[config.mk]
export PLATFORM = asap7
export DESIGN_NAME = vga_sync_generator
export DESIGN_NICKNAME = d
export VERILOG_FILES = /design/src/rtl/vga_timing_pkg.sv /design/src/rtl/vga_timing_counter.sv /design/src/rtl/vga_sync_generator.sv
export SDC_FILE = /design/constraint.sdc
export NUM_CORES = 1
export LEC_CHECK = 0
export ABC_CLOCK_PERIOD_IN_PS = 270
export BUFFER_PORTS_ARGS = -buffer_cell BUFx4_ASAP7_75t_R
export CORE_MARGIN = 1
export CORE_UTILIZATION = 40
export CORNER = TC
export DETAILED_ROUTE_END_ITERATION = 7
export PLACE_DENSITY = 0.72
export SLEW_MARGIN = 20
export SYNTH_ARGS = -nofsm -noshare
export SYNTH_HDL_FRONTEND = slang
export SYNTH_SLANG_ARGS = --single-unit
[constraint.sdc]
# times in ps, capacitances in fF
create_clock -name clock -period 270 [get_ports clock]
set_clock_uncertainty 10 [all_clocks]
set_input_delay 13.5 -clock clock [delete_from_list [all_inputs] [get_ports clock]]
set_output_delay 13.5 -clock clock [all_outputs]
set_load 5 [all_outputs]
[src/rtl/vga_timing_pkg.sv]
// vga_timing_pkg: 800x600 @ 72 Hz timing constants, counter types and colour-bar table.
// Shared by vga_timing_counter and vga_sync_generator.

package vga_timing_pkg;

    localparam int unsigned H_VISIBLE = 800;
    localparam int unsigned H_FRONT   = 56;
    localparam int unsigned H_SYNC    = 120;
    localparam int unsigned H_BACK    = 64;
    localparam int unsigned V_VISIBLE = 600;
    localparam int unsigned V_FRONT   = 37;
    localparam int unsigned V_SYNC    = 6;
    localparam int unsigned V_BACK    = 23;

    localparam int unsigned H_TOTAL = H_VISIBLE + H_FRONT + H_SYNC + H_BACK;
    localparam int unsigned V_TOTAL = V_VISIBLE + V_FRONT + V_SYNC + V_BACK;

    localparam int unsigned HCOUNT_W = 12;
    localparam int unsigned VCOUNT_W = 11;

    typedef logic [HCOUNT_W-1:0] hcount_t;
    typedef logic [VCOUNT_W-1:0] vcount_t;
    typedef logic [11:0]         rgb444_t;

    // Window bounds are half-open: [start, stop)
    localparam hcount_t H_VIS_END    = hcount_t'(H_VISIBLE);
    localparam hcount_t H_SYNC_START = hcount_t'(H_VISIBLE + H_FRONT);
    localparam hcount_t H_SYNC_STOP  = hcount_t'(H_VISIBLE + H_FRONT + H_SYNC);
    localparam hcount_t H_LAST       = hcount_t'(H_TOTAL - 1);
    localparam vcount_t V_VIS_END    = vcount_t'(V_VISIBLE);
    localparam vcount_t V_SYNC_START = vcount_t'(V_VISIBLE + V_FRONT);
    localparam vcount_t V_SYNC_STOP  = vcount_t'(V_VISIBLE + V_FRONT + V_SYNC);
    localparam vcount_t V_LAST       = vcount_t'(V_TOTAL - 1);

    localparam int unsigned BAR_WIDTH = 100;
    localparam int unsigned NUM_BARS  = 8;

    localparam rgb444_t BAR_COLORS [NUM_BARS] = '{
        12'hFFF, 12'hFF0, 12'h0FF, 12'h0F0, 12'hF0F, 12'hF00, 12'h00F, 12'h000
    };

    // Colour of the bar covering a visible column; scans from the right so the
    // leftmost matching bar wins.
    function automatic rgb444_t bar_color(hcount_t col);
        rgb444_t c;
        c = BAR_COLORS[NUM_BARS-1];
        for (int i = NUM_BARS - 1; i >= 0; i--) begin
            if (col < hcount_t'((i + 1) * BAR_WIDTH)) begin
                c = BAR_COLORS[3'(i)];
            end
        end
        return c;
    endfunction

endpackage

[src/rtl/vga_timing_counter.sv]
// vga_timing_counter: stage-0 horizontal/vertical position counters.
// h runs 0..H_TOTAL-1; v advances only when h wraps and wraps on the same edge.

module vga_timing_counter
    import vga_timing_pkg::*;
(
    input  logic    clock,
    input  logic    reset,
    output hcount_t h_count,
    output vcount_t v_count
);

    hcount_t h_next;
    vcount_t v_next;

    // Next position with line and frame wrap
    always_comb begin
        h_next = h_count + 1'b1;
        v_next = v_count;
        if (h_count == H_LAST) begin
            h_next = '0;
            v_next = (v_count == V_LAST) ? '0 : v_count + 1'b1;
        end
    end

    // Position register, synchronous reset to (0,0)
    always_ff @(posedge clock) begin
        if (reset) begin
            h_count <= '0;
            v_count <= '0;
        end else begin
            h_count <= h_next;
            v_count <= v_next;
        end
    end

endmodule

[src/rtl/vga_sync_generator.sv]
// vga_sync_generator: 800x600 @ 72 Hz sync/RGB generator with a 1-cycle pixel fetch.
// Stage 0 counts, stage 1 requests the pixel, stage 2 drives syncs, position and RGB.
// Define VGA_TEST_PATTERN_EN to replace pixel_in with internal colour bars.

module vga_sync_generator
    import vga_timing_pkg::*;
(
    input  logic        clock,
    input  logic        reset,
    input  logic [11:0] pixel_in,
    input  logic        pixel_valid,
    output logic        pixel_req,
    output logic [11:0] req_col,
    output logic [10:0] req_row,
    output logic        hsync,
    output logic        vsync,
    output logic [11:0] rgb_out,
    output logic        visible,
    output logic [11:0] display_col,
    output logic [10:0] display_row,
    output logic        frame_start,
    output logic        underflow
);

    hcount_t h_count;
    vcount_t v_count;

    vga_timing_counter u_counter (
        .clock   (clock),
        .reset   (reset),
        .h_count (h_count),
        .v_count (v_count)
    );

    logic    s0_visible, s0_hsync, s0_vsync;
    logic    s1_visible, s1_hsync, s1_vsync;
    hcount_t s1_col;
    vcount_t s1_row;
    rgb444_t rgb_next;
    logic    underflow_next;
    logic    frame_next;

    // Stage-0 region decode
    always_comb begin
        s0_visible = (h_count < H_VIS_END) && (v_count < V_VIS_END);
        s0_hsync   = (h_count >= H_SYNC_START) && (h_count < H_SYNC_STOP);
        s0_vsync   = (v_count >= V_SYNC_START) && (v_count < V_SYNC_STOP);
    end

    // Stage 1: issue pixel request and carry position/flags along
    always_ff @(posedge clock) begin
        if (reset) begin
            s1_visible <= 1'b0;
            s1_hsync   <= 1'b0;
            s1_vsync   <= 1'b0;
            s1_col     <= '0;
            s1_row     <= '0;
            pixel_req  <= 1'b0;
            req_col    <= '0;
            req_row    <= '0;
        end else begin
            s1_visible <= s0_visible;
            s1_hsync   <= s0_hsync;
            s1_vsync   <= s0_vsync;
            s1_col     <= h_count;
            s1_row     <= v_count;
`ifdef VGA_TEST_PATTERN_EN
            pixel_req  <= 1'b0;
            req_col    <= '0;
            req_row    <= '0;
`else
            pixel_req  <= s0_visible;
            req_col    <= s0_visible ? h_count : '0;
            req_row    <= s0_visible ? v_count : '0;
`endif
        end
    end

`ifdef VGA_TEST_PATTERN_EN
    logic unused_pixel;
    assign unused_pixel = ^{pixel_in, pixel_valid};
`endif

    // Stage-2 colour select, underflow detection and frame marker
    always_comb begin
        // s1_visible gate keeps the reset-cleared (0,0) stage 1 from flagging a frame
        frame_next = s1_visible && (s1_col == '0) && (s1_row == '0);
`ifdef VGA_TEST_PATTERN_EN
        rgb_next       = s1_visible ? bar_color(s1_col) : '0;
        underflow_next = 1'b0;
`else
        rgb_next       = '0;
        underflow_next = underflow;
        if (s1_visible) begin
            if (pixel_valid) begin
                rgb_next = pixel_in;
            end else begin
                underflow_next = 1'b1;
            end
        end
`endif
    end

    // Stage 2: registered outputs
    always_ff @(posedge clock) begin
        if (reset) begin
            hsync       <= 1'b0;
            vsync       <= 1'b0;
            visible     <= 1'b0;
            display_col <= '0;
            display_row <= '0;
            rgb_out     <= '0;
            frame_start <= 1'b0;
            underflow   <= 1'b0;
        end else begin
            hsync       <= s1_hsync;
            vsync       <= s1_vsync;
            visible     <= s1_visible;
            display_col <= s1_col;
            display_row <= s1_row;
            rgb_out     <= rgb_next;
            frame_start <= frame_next;
            underflow   <= underflow_next;
        end
    end

endmodule

==> results by group, run 1 <==
Yosys
  – Post-Syn Area: about 56 µm²
  – Count of cell types in the netlist: 29
  – Post-Syn Area per Cell: ~0.14 µm²
  – Register area share after synthesis: 0.581
  – Synth Warn #: 1
  – #FFs+latches synth: ~110
  – Post-Synthesis Cells: 405

Run status
  – Violated checks: negative setup slack
  – Status: complete, but fails checks

Placed design
  – Post-DP HPWL: approximately 680 µm
  – Worst slack, placed: -9.44 ps
  – Port bufs: 78
  – Placer congestion estimate: a little under 0.6
  – Placed Area: roughly 68 µm²

Setup path
  – CP dominant cell by count: OR5x1
  – Crit Path Max Fanout: 4
  – Data arrival, critical path: around 320 ps
  – Crit end category: flop
  – CP max-delay cell: DFFHQNx1
  – Cells along the critical path: OR5x1 > OR5x1 > OR3x1 > XNOR2x1 > AND2x4
  – Worst r2r path cells: 5
  – CP required: between 300 and 400 ps
  – Critical path's largest stage delay: between 60 and 70 ps
  – CP Class: flop to flop
  – Startpoint Class: flop

Die
  – Starting Density: 0.410
  – Core area: 137 µm²
  – Die X: 13.9 µm
  – Boundary Pins: a little under 80
  – Die height: around 14 µm
  – Die Area: about 190 µm²
  – Row count: 43

CTS
  – CTS root buffer: BUFx4
  – Clk Latency, worst-skew pair: between 60 and 70 ps
  – CTS buffer count: 9
  – H-tree lvl count: 3
  – Clk slew on worst S/H paths: between 30 and 40 ps
  – Clk buf depth: 2
  – CTS tree: built
  – Clk sink count: about 110

Route
  – Initial DRC Count: 55
  – DR vias: 3534
  – WL/cell: about 1.4 µm
  – Vias per cell: between 5 and 6
  – DRT Wirelength: ~920 µm
  – Drt drc: 0
  – Final ANT Viol Nets: 0
  – Drt pass-1 iters: 3

Power
  – Tot Pwr: 0.000870 W
  – Sw Share: 0.230
  – P_leak: roughly 75 nW
  – Combinational fraction of design power: 0.067
  – Seq pwr share: 0.570
  – Net Sw Power: 0.000200 W
  – Worst vdd ir: ~4800 µV
  – Internal power: roughly 0.00067 W
  – Power per cell area: 11700 nW/µm²
  – Clock network power share: 0.364

Final layout
  – Most common cell after layout, fill and taps aside: DFFHQNx1
  – Fillers: about 610
  – Util after Layout: 0.543
  – Share of layout cells above drive strength 1: 0.370
  – Area Growth Syn to Fin: 32.5%
  – Finished Cell Area: around 75 µm²
  – Final Net Count: around 570
  – Antenna diodes: 0
  – Commonest non-fill, non-tap cells in the layout: DFFHQNx1, BUFx4, NOR2x1, INVx1, BUFx3

Global routing
  – Vias in the first global route: roughly 3500
  – All-Layer GR Usage: 0.0620
  – Largest net degree at the start of global routing: 28
  – First-pass GRT wire length: 1560 µm
  – Total gr overflow: 0

Timing
  – Tcrit/Tclk final: 1.00
  – Max-slew violations: 0
  – Fin. Hold Viols: 0
  – Tmin final: between 200 and 300 ps
  – WHS: roughly 1.9 ps
  – RSZ-0062 raised after global routing: yes
  – # setup viols final: 1
  – Max-slew headroom: 0.683
  – Final worst setup slack: -0.321 ps
  – Highest Clock Rate: 3700 MHz
  – Worst-margin pin slew: approximately 100 ps

Hold path
  – Worst Hold Path Cells: 4
  – Hold WC Path Type: input port to flop

Job
  – MaxCap Viol Count: 0
## cells by family after synthesis
group,after synthesis,synth area share
buffers and inverters,104,0.0977
AO/OA/AOI/OAI,27,0.0544
AND/OR/NAND/NOR,157,0.255
other,1,0.000778
XOR/XNOR,4,0.0117
flip-flops,112,0.581
## cell usage after synthesis
cell type | instances | area, µm²
AND2x2 | 5 | 0.437
AND2x4 | 1 | 0.146
AND3x1 | 27 | 2.36
AND4x1 | 12 | 1.22
AND5x1 | 4 | 0.467
AO21x1 | 5 | 0.437
AO221x1 | 1 | 0.146
AOI211x1 | 1 | 0.175
AOI21x1 | 1 | 0.117
BUFx2 | 26 | 1.90
BUFx3 | 2 | 0.175
BUFx6f | 1 | 0.146
DFFHQNx1 | 112 | 32.7
INVx1 | 75 | 3.28
NAND2x1 | 12 | 1.05
NAND3x1 | 2 | 0.321
NOR2x1 | 77 | 6.74
OA211x2 | 6 | 0.700
OA21x2 | 4 | 0.408
OA22x2 | 1 | 0.146
OAI21x1 | 8 | 0.933
OR2x2 | 5 | 0.437
OR3x1 | 7 | 0.612
OR4x1 | 3 | 0.306
OR5x1 | 2 | 0.233
TIELOx1 | 1 | 0.0437
XNOR2x1 | 1 | 0.175
XNOR2x2 | 1 | 0.160
XOR2x2 | 2 | 0.321
## critical path: cells and delay by family, from the launching register on
family / cells / cell delay (ps)
simple gates: 4 / 170
flops: 1 / 62
xor+xnor: 1 / 17
## per-stage QoR
stage | setup TNS [ps] | cells
finish | -0.321 | 645
global route | -24.1 | 645
CTS | 0 | 642
detailed placement | -32.4 | 582
global placement | -2.94 | 582
floorplan | -24.0 | 407
## path summary, 6_finish.rpt
path                                                          to  slack [ps]                            start
worst max-delay path            u_counter.h_count[11]$_SDFF_PP0_        -0.3  u_counter.h_count[3]$_SDFF_PP0_
worst min-delay path             u_counter.h_count[9]$_SDFF_PP0_           2                            reset
worst max register to register  u_counter.h_count[11]$_SDFF_PP0_        -0.3  u_counter.h_count[3]$_SDFF_PP0_
worst min register to register                  vsync$_SDFF_PP0_          39              s1_vsync$_SDFF_PP0_
## power groups by stage
stage,clock (W),combinational (W),sequential (W)
final,0.000316,0.0000579,0.000496
after CTS,0.000321,0.0000580,0.000496
after global routing,0.000336,0.0000605,0.000496
after floorplan,0,0.0000317,0.000517
after global placement,0,0.0000486,0.000518
after detailed placement,0,0.0000487,0.000518
## layout make-up
| class | count | area [µm²] | share of cell area |
|---|---|---|---|
| clock buffer | 12 | 1.87 | 0.0250 |
| clock inverter | 4 | 0.889 | 0.0119 |
| inverter | 75 | 3.28 | 0.0440 |
| multi-input combinational | 188 | 18.1 | 0.243 |
| sequential | 112 | 32.7 | 0.438 |
| tap | 86 | 2.51 | 0.0336 |
| tie | 3 | 0.131 | 0.00176 |
| timing repair buffer | 165 | 15.1 | 0.203 |
## registers in the layout (all words and copies together), names as in the netlist, 11 cells and up
register	count
u_counter.h_count	12
rgb_out	12
display_row	11
req_col	12
u_counter.v_count	11
req_row	11
display_col	12
s1_row	11
s1_col	12
## routing by layer
layer,vias up,part of all wire,track usage,routed length (µm)
M3,169,0.50,0.127,459
M7,-,0,0,0
M4,45,0.085,0.0228,78
M1,1529,-,-,-
M2,1791,0.38,0.130,354
M6,0,0,0,0
M5,0,0.031,0.0231,29
## repair_timing
action / in CTS / in global routing
hold buffers: 40 / 0
setup buffers: 4 / 3
pin swaps: 2 / 1
hold endpoints to repair: 31 / 0
endpoints found under the setup margin: 11 / 27
cloned: 0 / 0
gates resized for setup: 1 / 0
(Power assumes the default switching activity.)
==> inputs of run 2 (changes only) <==
--- a/config.mk
+++ b/config.mk
@@ -7,6 +7,7 @@
 export LEC_CHECK = 0
 export ABC_CLOCK_PERIOD_IN_PS = 270
 export BUFFER_PORTS_ARGS = -buffer_cell BUFx4_ASAP7_75t_R
+export CORE_ASPECT_RATIO = 1.5
 export CORE_MARGIN = 1
 export CORE_UTILIZATION = 40
 export CORNER = TC
==> results by group, run 2 (same netlist as run 1, synthesis figures left out) <==
Setup path
  – Worst r2r path cells: 5
  – Data arrival, critical path: roughly 320 ps
  – Critical path endpoint: u_counter.h_count[11]$_SDFF_PP0_
  – CP dominant cell by count: OR5x1
  – Cells along the critical path: OR5x1 > OR5x1 > OR3x1 > XNOR2x1 > AND2x4
  – Worst setup startpoint: u_counter.h_count[3]$_SDFF_PP0_
  – Crit end category: flop
  – CP max-delay cell: DFFHQNx1
  – R2r setup slk: -0.1 ps
  – Crit Path Max Fanout: 4
  – Critical path's largest stage delay: 66 ps
  – Crit-path leading delay family: simple AND/OR/NAND/NOR gates
  – WP buf/inv: 0
  – CP required: ~320 ps
  – Startpoint Class: flop
  – Start of the worst register-to-register path: u_counter.h_count[3]$_SDFF_PP0_
  – Terminus of the critical flop-to-flop path: u_counter.h_count[11]$_SDFF_PP0_
  – CP Class: flop to flop
  – Critical path depth: 5

Route
  – Final ANT Viol Nets: 0
  – Vias per cell: about 5.4
  – WL/cell: ~1.5 µm
  – WL M2: between 300 and 400 µm
  – Drt pass-1 iters: 4
  – M3 WL: 506 µm
  – DR vias: 3531
  – Drt drc: 0
  – DRT Wirelength: about 970 µm
  – Initial DRC Count: between 40 and 50
  – M4 wire len: around 75 µm

Power
  – Power per cell area: approximately 11000 nW/µm²
  – Worst vdd ir: ~3700 µV
  – P_leak: roughly 74 nW

Timing
  – Tcrit/Tclk final: 1.00
  – # setup viols final: 1
  – Highest Clock Rate: 3700 MHz
  – Setup TNS: -0.125 ps
  – Max-slew violations: 0
  – Final worst setup slack: -0.125 ps
  – Fin. Hold Viols: 0
  – Max-slew headroom: 0.705
  – Tmin final: between 200 and 300 ps
  – RSZ-0062 raised after global routing: yes
  – WHS: 3.88 ps
  – Worst-margin pin slew: roughly 94 ps

Die
  – Die Area: ~190 µm²
  – Die height: 16.5 µm
  – Core area: about 140 µm²
  – Boundary Pins: a little under 80
  – Die X: about 12 µm
  – Row count: between 50 and 60
  – Starting Density: 0.409

Hold path
  – Hold WC Path Type: input port to flop

Placed design
  – Placed Area: between 60 and 70 µm²
  – Post-DP HPWL: between 700 and 800 µm
  – Port bufs: 78
  – Placer congestion estimate: 0.505

CTS
  – CTS tree: built
  – Clk buf depth: 2
  – Clk sink count: around 110
  – Clk Latency, worst-skew pair: around 67 ps
  – CTS buffer count: 9
  – H-tree lvl count: 3
  – CTS root buffer: BUFx4
  – Clk slew on worst S/H paths: 30 ps

Final layout
  – Most common cell after layout, fill and taps aside: DFFHQNx1
  – Antenna diodes: 0
  – Commonest non-fill, non-tap cells in the layout: DFFHQNx1, BUFx4, NOR2x1, INVx1, BUFx2
  – Area Growth Syn to Fin: 31.1%
  – Share of layout cells above drive strength 1: 0.362
  – Final Net Count: between 500 and 600
  – Finished Cell Area: about 74 µm²
  – Fillers: between 600 and 700
  – Util after Layout: 0.536

Global routing
  – Largest net degree at the start of global routing: 25
  – First-pass GRT wire length: 1570 µm
  – Total gr overflow: 0
  – Vias in the first global route: roughly 3500
  – All-Layer GR Usage: 0.0633

Job
  – MaxCap Viol Count: 0

Run status
  – Status: complete, but fails checks
  – Violated checks: negative setup slack
run 2: what timing repair did:
action	4_1_cts	5_1_grt
setup buffers	0	4
hold buffers	41	0
hold endpoints to repair	22	0
endpoints found under the setup margin	0	12
gates resized for setup	0	1
run 2: worst register-to-register path: stages (launching register included):
cell	delay (ps)
DFFHQNx1	66
OR5x1	56
OR5x1	53
OR3x1	41
XNOR2x1	17
AND2x4	21
run 2: power by group:
| group | leakage, nW | switching (W) | internal, W | total [W] |
|---|---|---|---|---|
| Sequential | 24.6 | 0.00000303 | 0.000493 | 0.000496 |
| Clock | 2.30 | 0.000153 | 0.000113 | 0.000266 |
| Combinational | 46.9 | 0.0000297 | 0.0000279 | 0.0000577 |
run 2: worst min path at each step:
stage / slack [ps] / cells past startpoint / start / to
finish: 4 / 4 / reset / s1_col[11]$_SDFF_PP0_
floorplan: 5 / 1 / pixel_valid / rgb_out[0]$_SDFF_PP0_
global placement: 31 / 2 / pixel_in[4] / rgb_out[4]$_SDFF_PP0_
global route: 3 / 4 / reset / u_counter.h_count[8]$_SDFF_PP0_
CTS: 0.3 / 4 / reset / s1_col[11]$_SDFF_PP0_
detailed placement: 31 / 2 / pixel_in[10] / rgb_out[10]$_SDFF_PP0_
run 2: per-stage QoR:
step	instances	total power [W]	setup slack (ps)
global placement	598	0.000565	7.58
floorplan	407	0.000549	-14.3
CTS	654	0.000822	1.13
finish	658	0.000820	-0.125
detailed placement	598	0.000566	1.99
global route	658	0.000838	-5.44
run 2: final cells by class:
cell class	count	area, µm²	share of cell area
clock buffer	12	1.53	0.0208
clock inverter	3	0.262	0.00356
inverter	75	3.28	0.0445
multi-input combinational	188	18.1	0.246
sequential	112	32.7	0.443
tap	106	3.09	0.0419
tie	3	0.131	0.00178
timing repair buffer	159	14.7	0.199
run 2: layer usage:
layer	track usage	part of all wire	vias up
M7	0	0	-
M6	0	0	0
M5	0.0266	0.036	0
M4	0.0206	0.077	35
M3	0.139	0.52	150
M2	0.121	0.37	1831
M1	-	-	1515
==> inputs of run 3 (changes only) <==
--- a/config.mk
+++ b/config.mk
@@ -9,11 +9,13 @@
 export BUFFER_PORTS_ARGS = -buffer_cell BUFx4_ASAP7_75t_R
 export CORE_ASPECT_RATIO = 1.5
 export CORE_MARGIN = 1
-export CORE_UTILIZATION = 40
+export CORE_UTILIZATION = 50
 export CORNER = TC
 export DETAILED_ROUTE_END_ITERATION = 7
-export PLACE_DENSITY = 0.72
+export PLACE_DENSITY = 0.85
 export SLEW_MARGIN = 20
 export SYNTH_ARGS = -nofsm -noshare
 export SYNTH_HDL_FRONTEND = slang
+export SYNTH_HIERARCHICAL = 1
+export SYNTH_MINIMUM_KEEP_SIZE = 0
 export SYNTH_SLANG_ARGS = --single-unit
==> results by group, run 3 <==
Run status
  – Status: complete, but fails checks
  – Violated checks: negative setup slack

Yosys
  – Post-Synthesis Cells: about 410
  – Share of the synthesized area in the top cell type: 0.571
  – Ys async rst share: 0
  – Synth Warn #: 33
  – Main synth FF type: DFFHQNx1
  – Register area share after synthesis: 0.571
  – Leading area contributor after synthesis: DFFHQNx1
  – Most common cell in the netlist: DFFHQNx1
  – #FFs+latches synth: 112
  – Post-Syn Area: approximately 57 µm²
  – Count of cell types in the netlist: 33
  – Post-Syn Area per Cell: between 0.1 and 0.15 µm²
  – Synth cell count leaders: DFFHQNx1, INVx1, AND2x2
  – Top cells by area, synth: DFFHQNx1, INVx1, AND2x2

Route
  – Final ANT Viol Nets: 0
  – DR vias: about 3700
  – DRT Wirelength: about 1000 µm
  – M4 wire len: roughly 75 µm
  – Drt pass-1 iters: 3
  – M3 WL: 615 µm
  – WL/cell: around 1.6 µm
  – Initial DRC Count: 88
  – Drt drc: 0
  – WL M2: ~310 µm
  – Vias per cell: 5.55

Timing
  – Final worst setup slack: -3.67 ps
  – Tmin final: 274 ps
  – Tcrit/Tclk final: 1.01
  – Fin. Hold Viols: 0
  – Worst-margin pin slew: approximately 98 ps
  – WHS: just under 7 ps
  – Max-slew violations: 0
  – Highest Clock Rate: between 3000 and 4000 MHz
  – Max-slew headroom: 0.693
  – # setup viols final: 1
  – RSZ-0062 raised after global routing: yes

Setup path
  – Start of the worst register-to-register path: u_counter/h_count[3]$_SDFF_PP0_
  – Data arrival, critical path: between 300 and 400 ps
  – R2r setup slk: -4 ps
  – CP dominant cell by count: OR4x1
  – Critical path endpoint: u_counter/h_count[11]$_SDFF_PP0_
  – CP required: around 320 ps
  – Critical path's largest stage delay: just under 60 ps
  – Crit Path Max Fanout: 4
  – Crit end category: flop
  – Cells along the critical path: OR4x1 > OR4x2 > OR4x1 > OAI21x1 > AND3x2
  – Startpoint Class: flop
  – Worst r2r path cells: 5
  – CP Class: flop to flop
  – Terminus of the critical flop-to-flop path: u_counter/h_count[11]$_SDFF_PP0_
  – CP max-delay cell: DFFHQNx1
  – Worst setup startpoint: u_counter/h_count[3]$_SDFF_PP0_

Die
  – Core area: ~110 µm²
  – Boundary Pins: 79
  – Starting Density: 0.507
  – Die Area: around 160 µm²
  – Row count: 48
  – Die X: 10.7 µm
  – Die height: around 15 µm

CTS
  – CTS root buffer: BUFx4
  – Clk Latency, worst-skew pair: 67 ps
  – Clk buf depth: 2
  – H-tree lvl count: 3
  – Clk slew on worst S/H paths: 32 ps
  – CTS tree: built
  – CTS buffer count: 9
  – Clk sink count: approximately 110

Global routing
  – All-Layer GR Usage: 0.0822
  – First-pass GRT wire length: around 1700 µm
  – Vias in the first global route: around 3800
  – Largest net degree at the start of global routing: 27
  – Total gr overflow: 0

Final layout
  – Share of layout cells above drive strength 1: 0.433
  – Multi-input gate area: about 19 µm²
  – Most common cell after layout, fill and taps aside: DFFHQNx1
  – Antenna diodes: 0
  – Sequential cell area: between 30 and 40 µm²
  – Final Net Count: 580
  – Fillers: approximately 500
  – Commonest non-fill, non-tap cells in the layout: DFFHQNx1, INVx1, BUFx4, BUFx2, BUFx3
  – Area Growth Syn to Fin: 31.2%
  – Util after Layout: 0.666
  – Final Non-Filler Cells: 666

Hold path
  – Hold WC Path Type: input port to flop
  – Hold wc startpoint: pixel_in[11]

Power
  – Power per cell area: 10800 nW/µm²
  – Worst vdd ir: 3150 µV
  – Tot Pwr: approximately 0.0008 W
  – P_leak: between 70 and 80 nW

Placed design
  – Worst slack, placed: -4.71 ps
  – Placer congestion estimate: between 0.5 and 0.6
  – Post-DP HPWL: approximately 770 µm
  – Port bufs: 78
  – DP Cell Count: 602

Job
  – MaxCap Viol Count: 0
==> run 3: worst min-delay path by stage <==
stage	end	slack [ps]	cells past startpoint
finish	rgb_out[11]$_SDFF_PP0_	7	5
global route	rgb_out[2]$_SDFF_PP0_	4	5
CTS	rgb_out[6]$_SDFF_PP0_	5	5
detailed placement	rgb_out[6]$_SDFF_PP0_	31	2
global placement	rgb_out[1]$_SDFF_PP0_	31	2
floorplan	rgb_out[0]$_SDFF_PP0_	5	1
==> run 3: routing by layer <==
| layer | track usage | part of all wire | vias up |
|---|---|---|---|
| M7 | 0 | 0 | - |
| M6 | 0 | 0 | 0 |
| M5 | 0.0294 | 0.035 | 0 |
| M4 | 0.0231 | 0.072 | 39 |
| M3 | 0.204 | 0.59 | 141 |
| M2 | 0.135 | 0.30 | 1941 |
| M1 | - | - | 1577 |
==> run 3: cell type report <==
| type | instances | share of cell area |
|---|---|---|
| Inverter | 93 | 0.0542 |
| Multi-Input combinational cell | 190 | 0.255 |
| Sequential cell | 112 | 0.435 |
| Timing Repair Buffer | 156 | 0.190 |
| Clock inverter | 4 | 0.00836 |
| Tie cell | 3 | 0.00175 |
| Tap cell | 96 | 0.0373 |
| Clock buffer | 12 | 0.0175 |
==> run 3: critical path: cells and delay by family (launching register included) <==
kind | cells | cell delay, ps
flops | 1 | 59
simple gates | 4 | 176
compound gates | 1 | 17
==> run 3: logic make-up after synthesis <==
logic type / synth area share
simple gates: 0.259
flops: 0.571
buf+inv: 0.0931
compound gates: 0.0556
xor+xnor: 0.0199
other cells: 0.000765
==> run 3: timing repair <==
action / CTS / global route
hold buffers: 41 / 0
resized for setup: 0 / 1
setup buffers: 2 / 5
gates cloned: 0 / 0
endpoints found under the setup margin: 1 / 5
pin swaps: 1 / 4
hold endpoints to repair: 23 / 0
==> run 3: through the flow <==
stage | cell area [µm²] | setup TNS (ps)
floorplan | 57.3 | -63.1
global placement | 69.4 | -1.11
detailed placement | 69.4 | -4.71
CTS | 74.5 | -5.14
global route | 75.0 | -12.5
finish | 75.0 | -3.67
==> run 3: power breakdown <==
group / internal, W / total (W) / switching (W)
clock network: 0.0000961 / 0.000257 / 0.000161
registers: 0.000493 / 0.000496 / 0.00000276
logic: 0.0000286 / 0.0000571 / 0.0000284
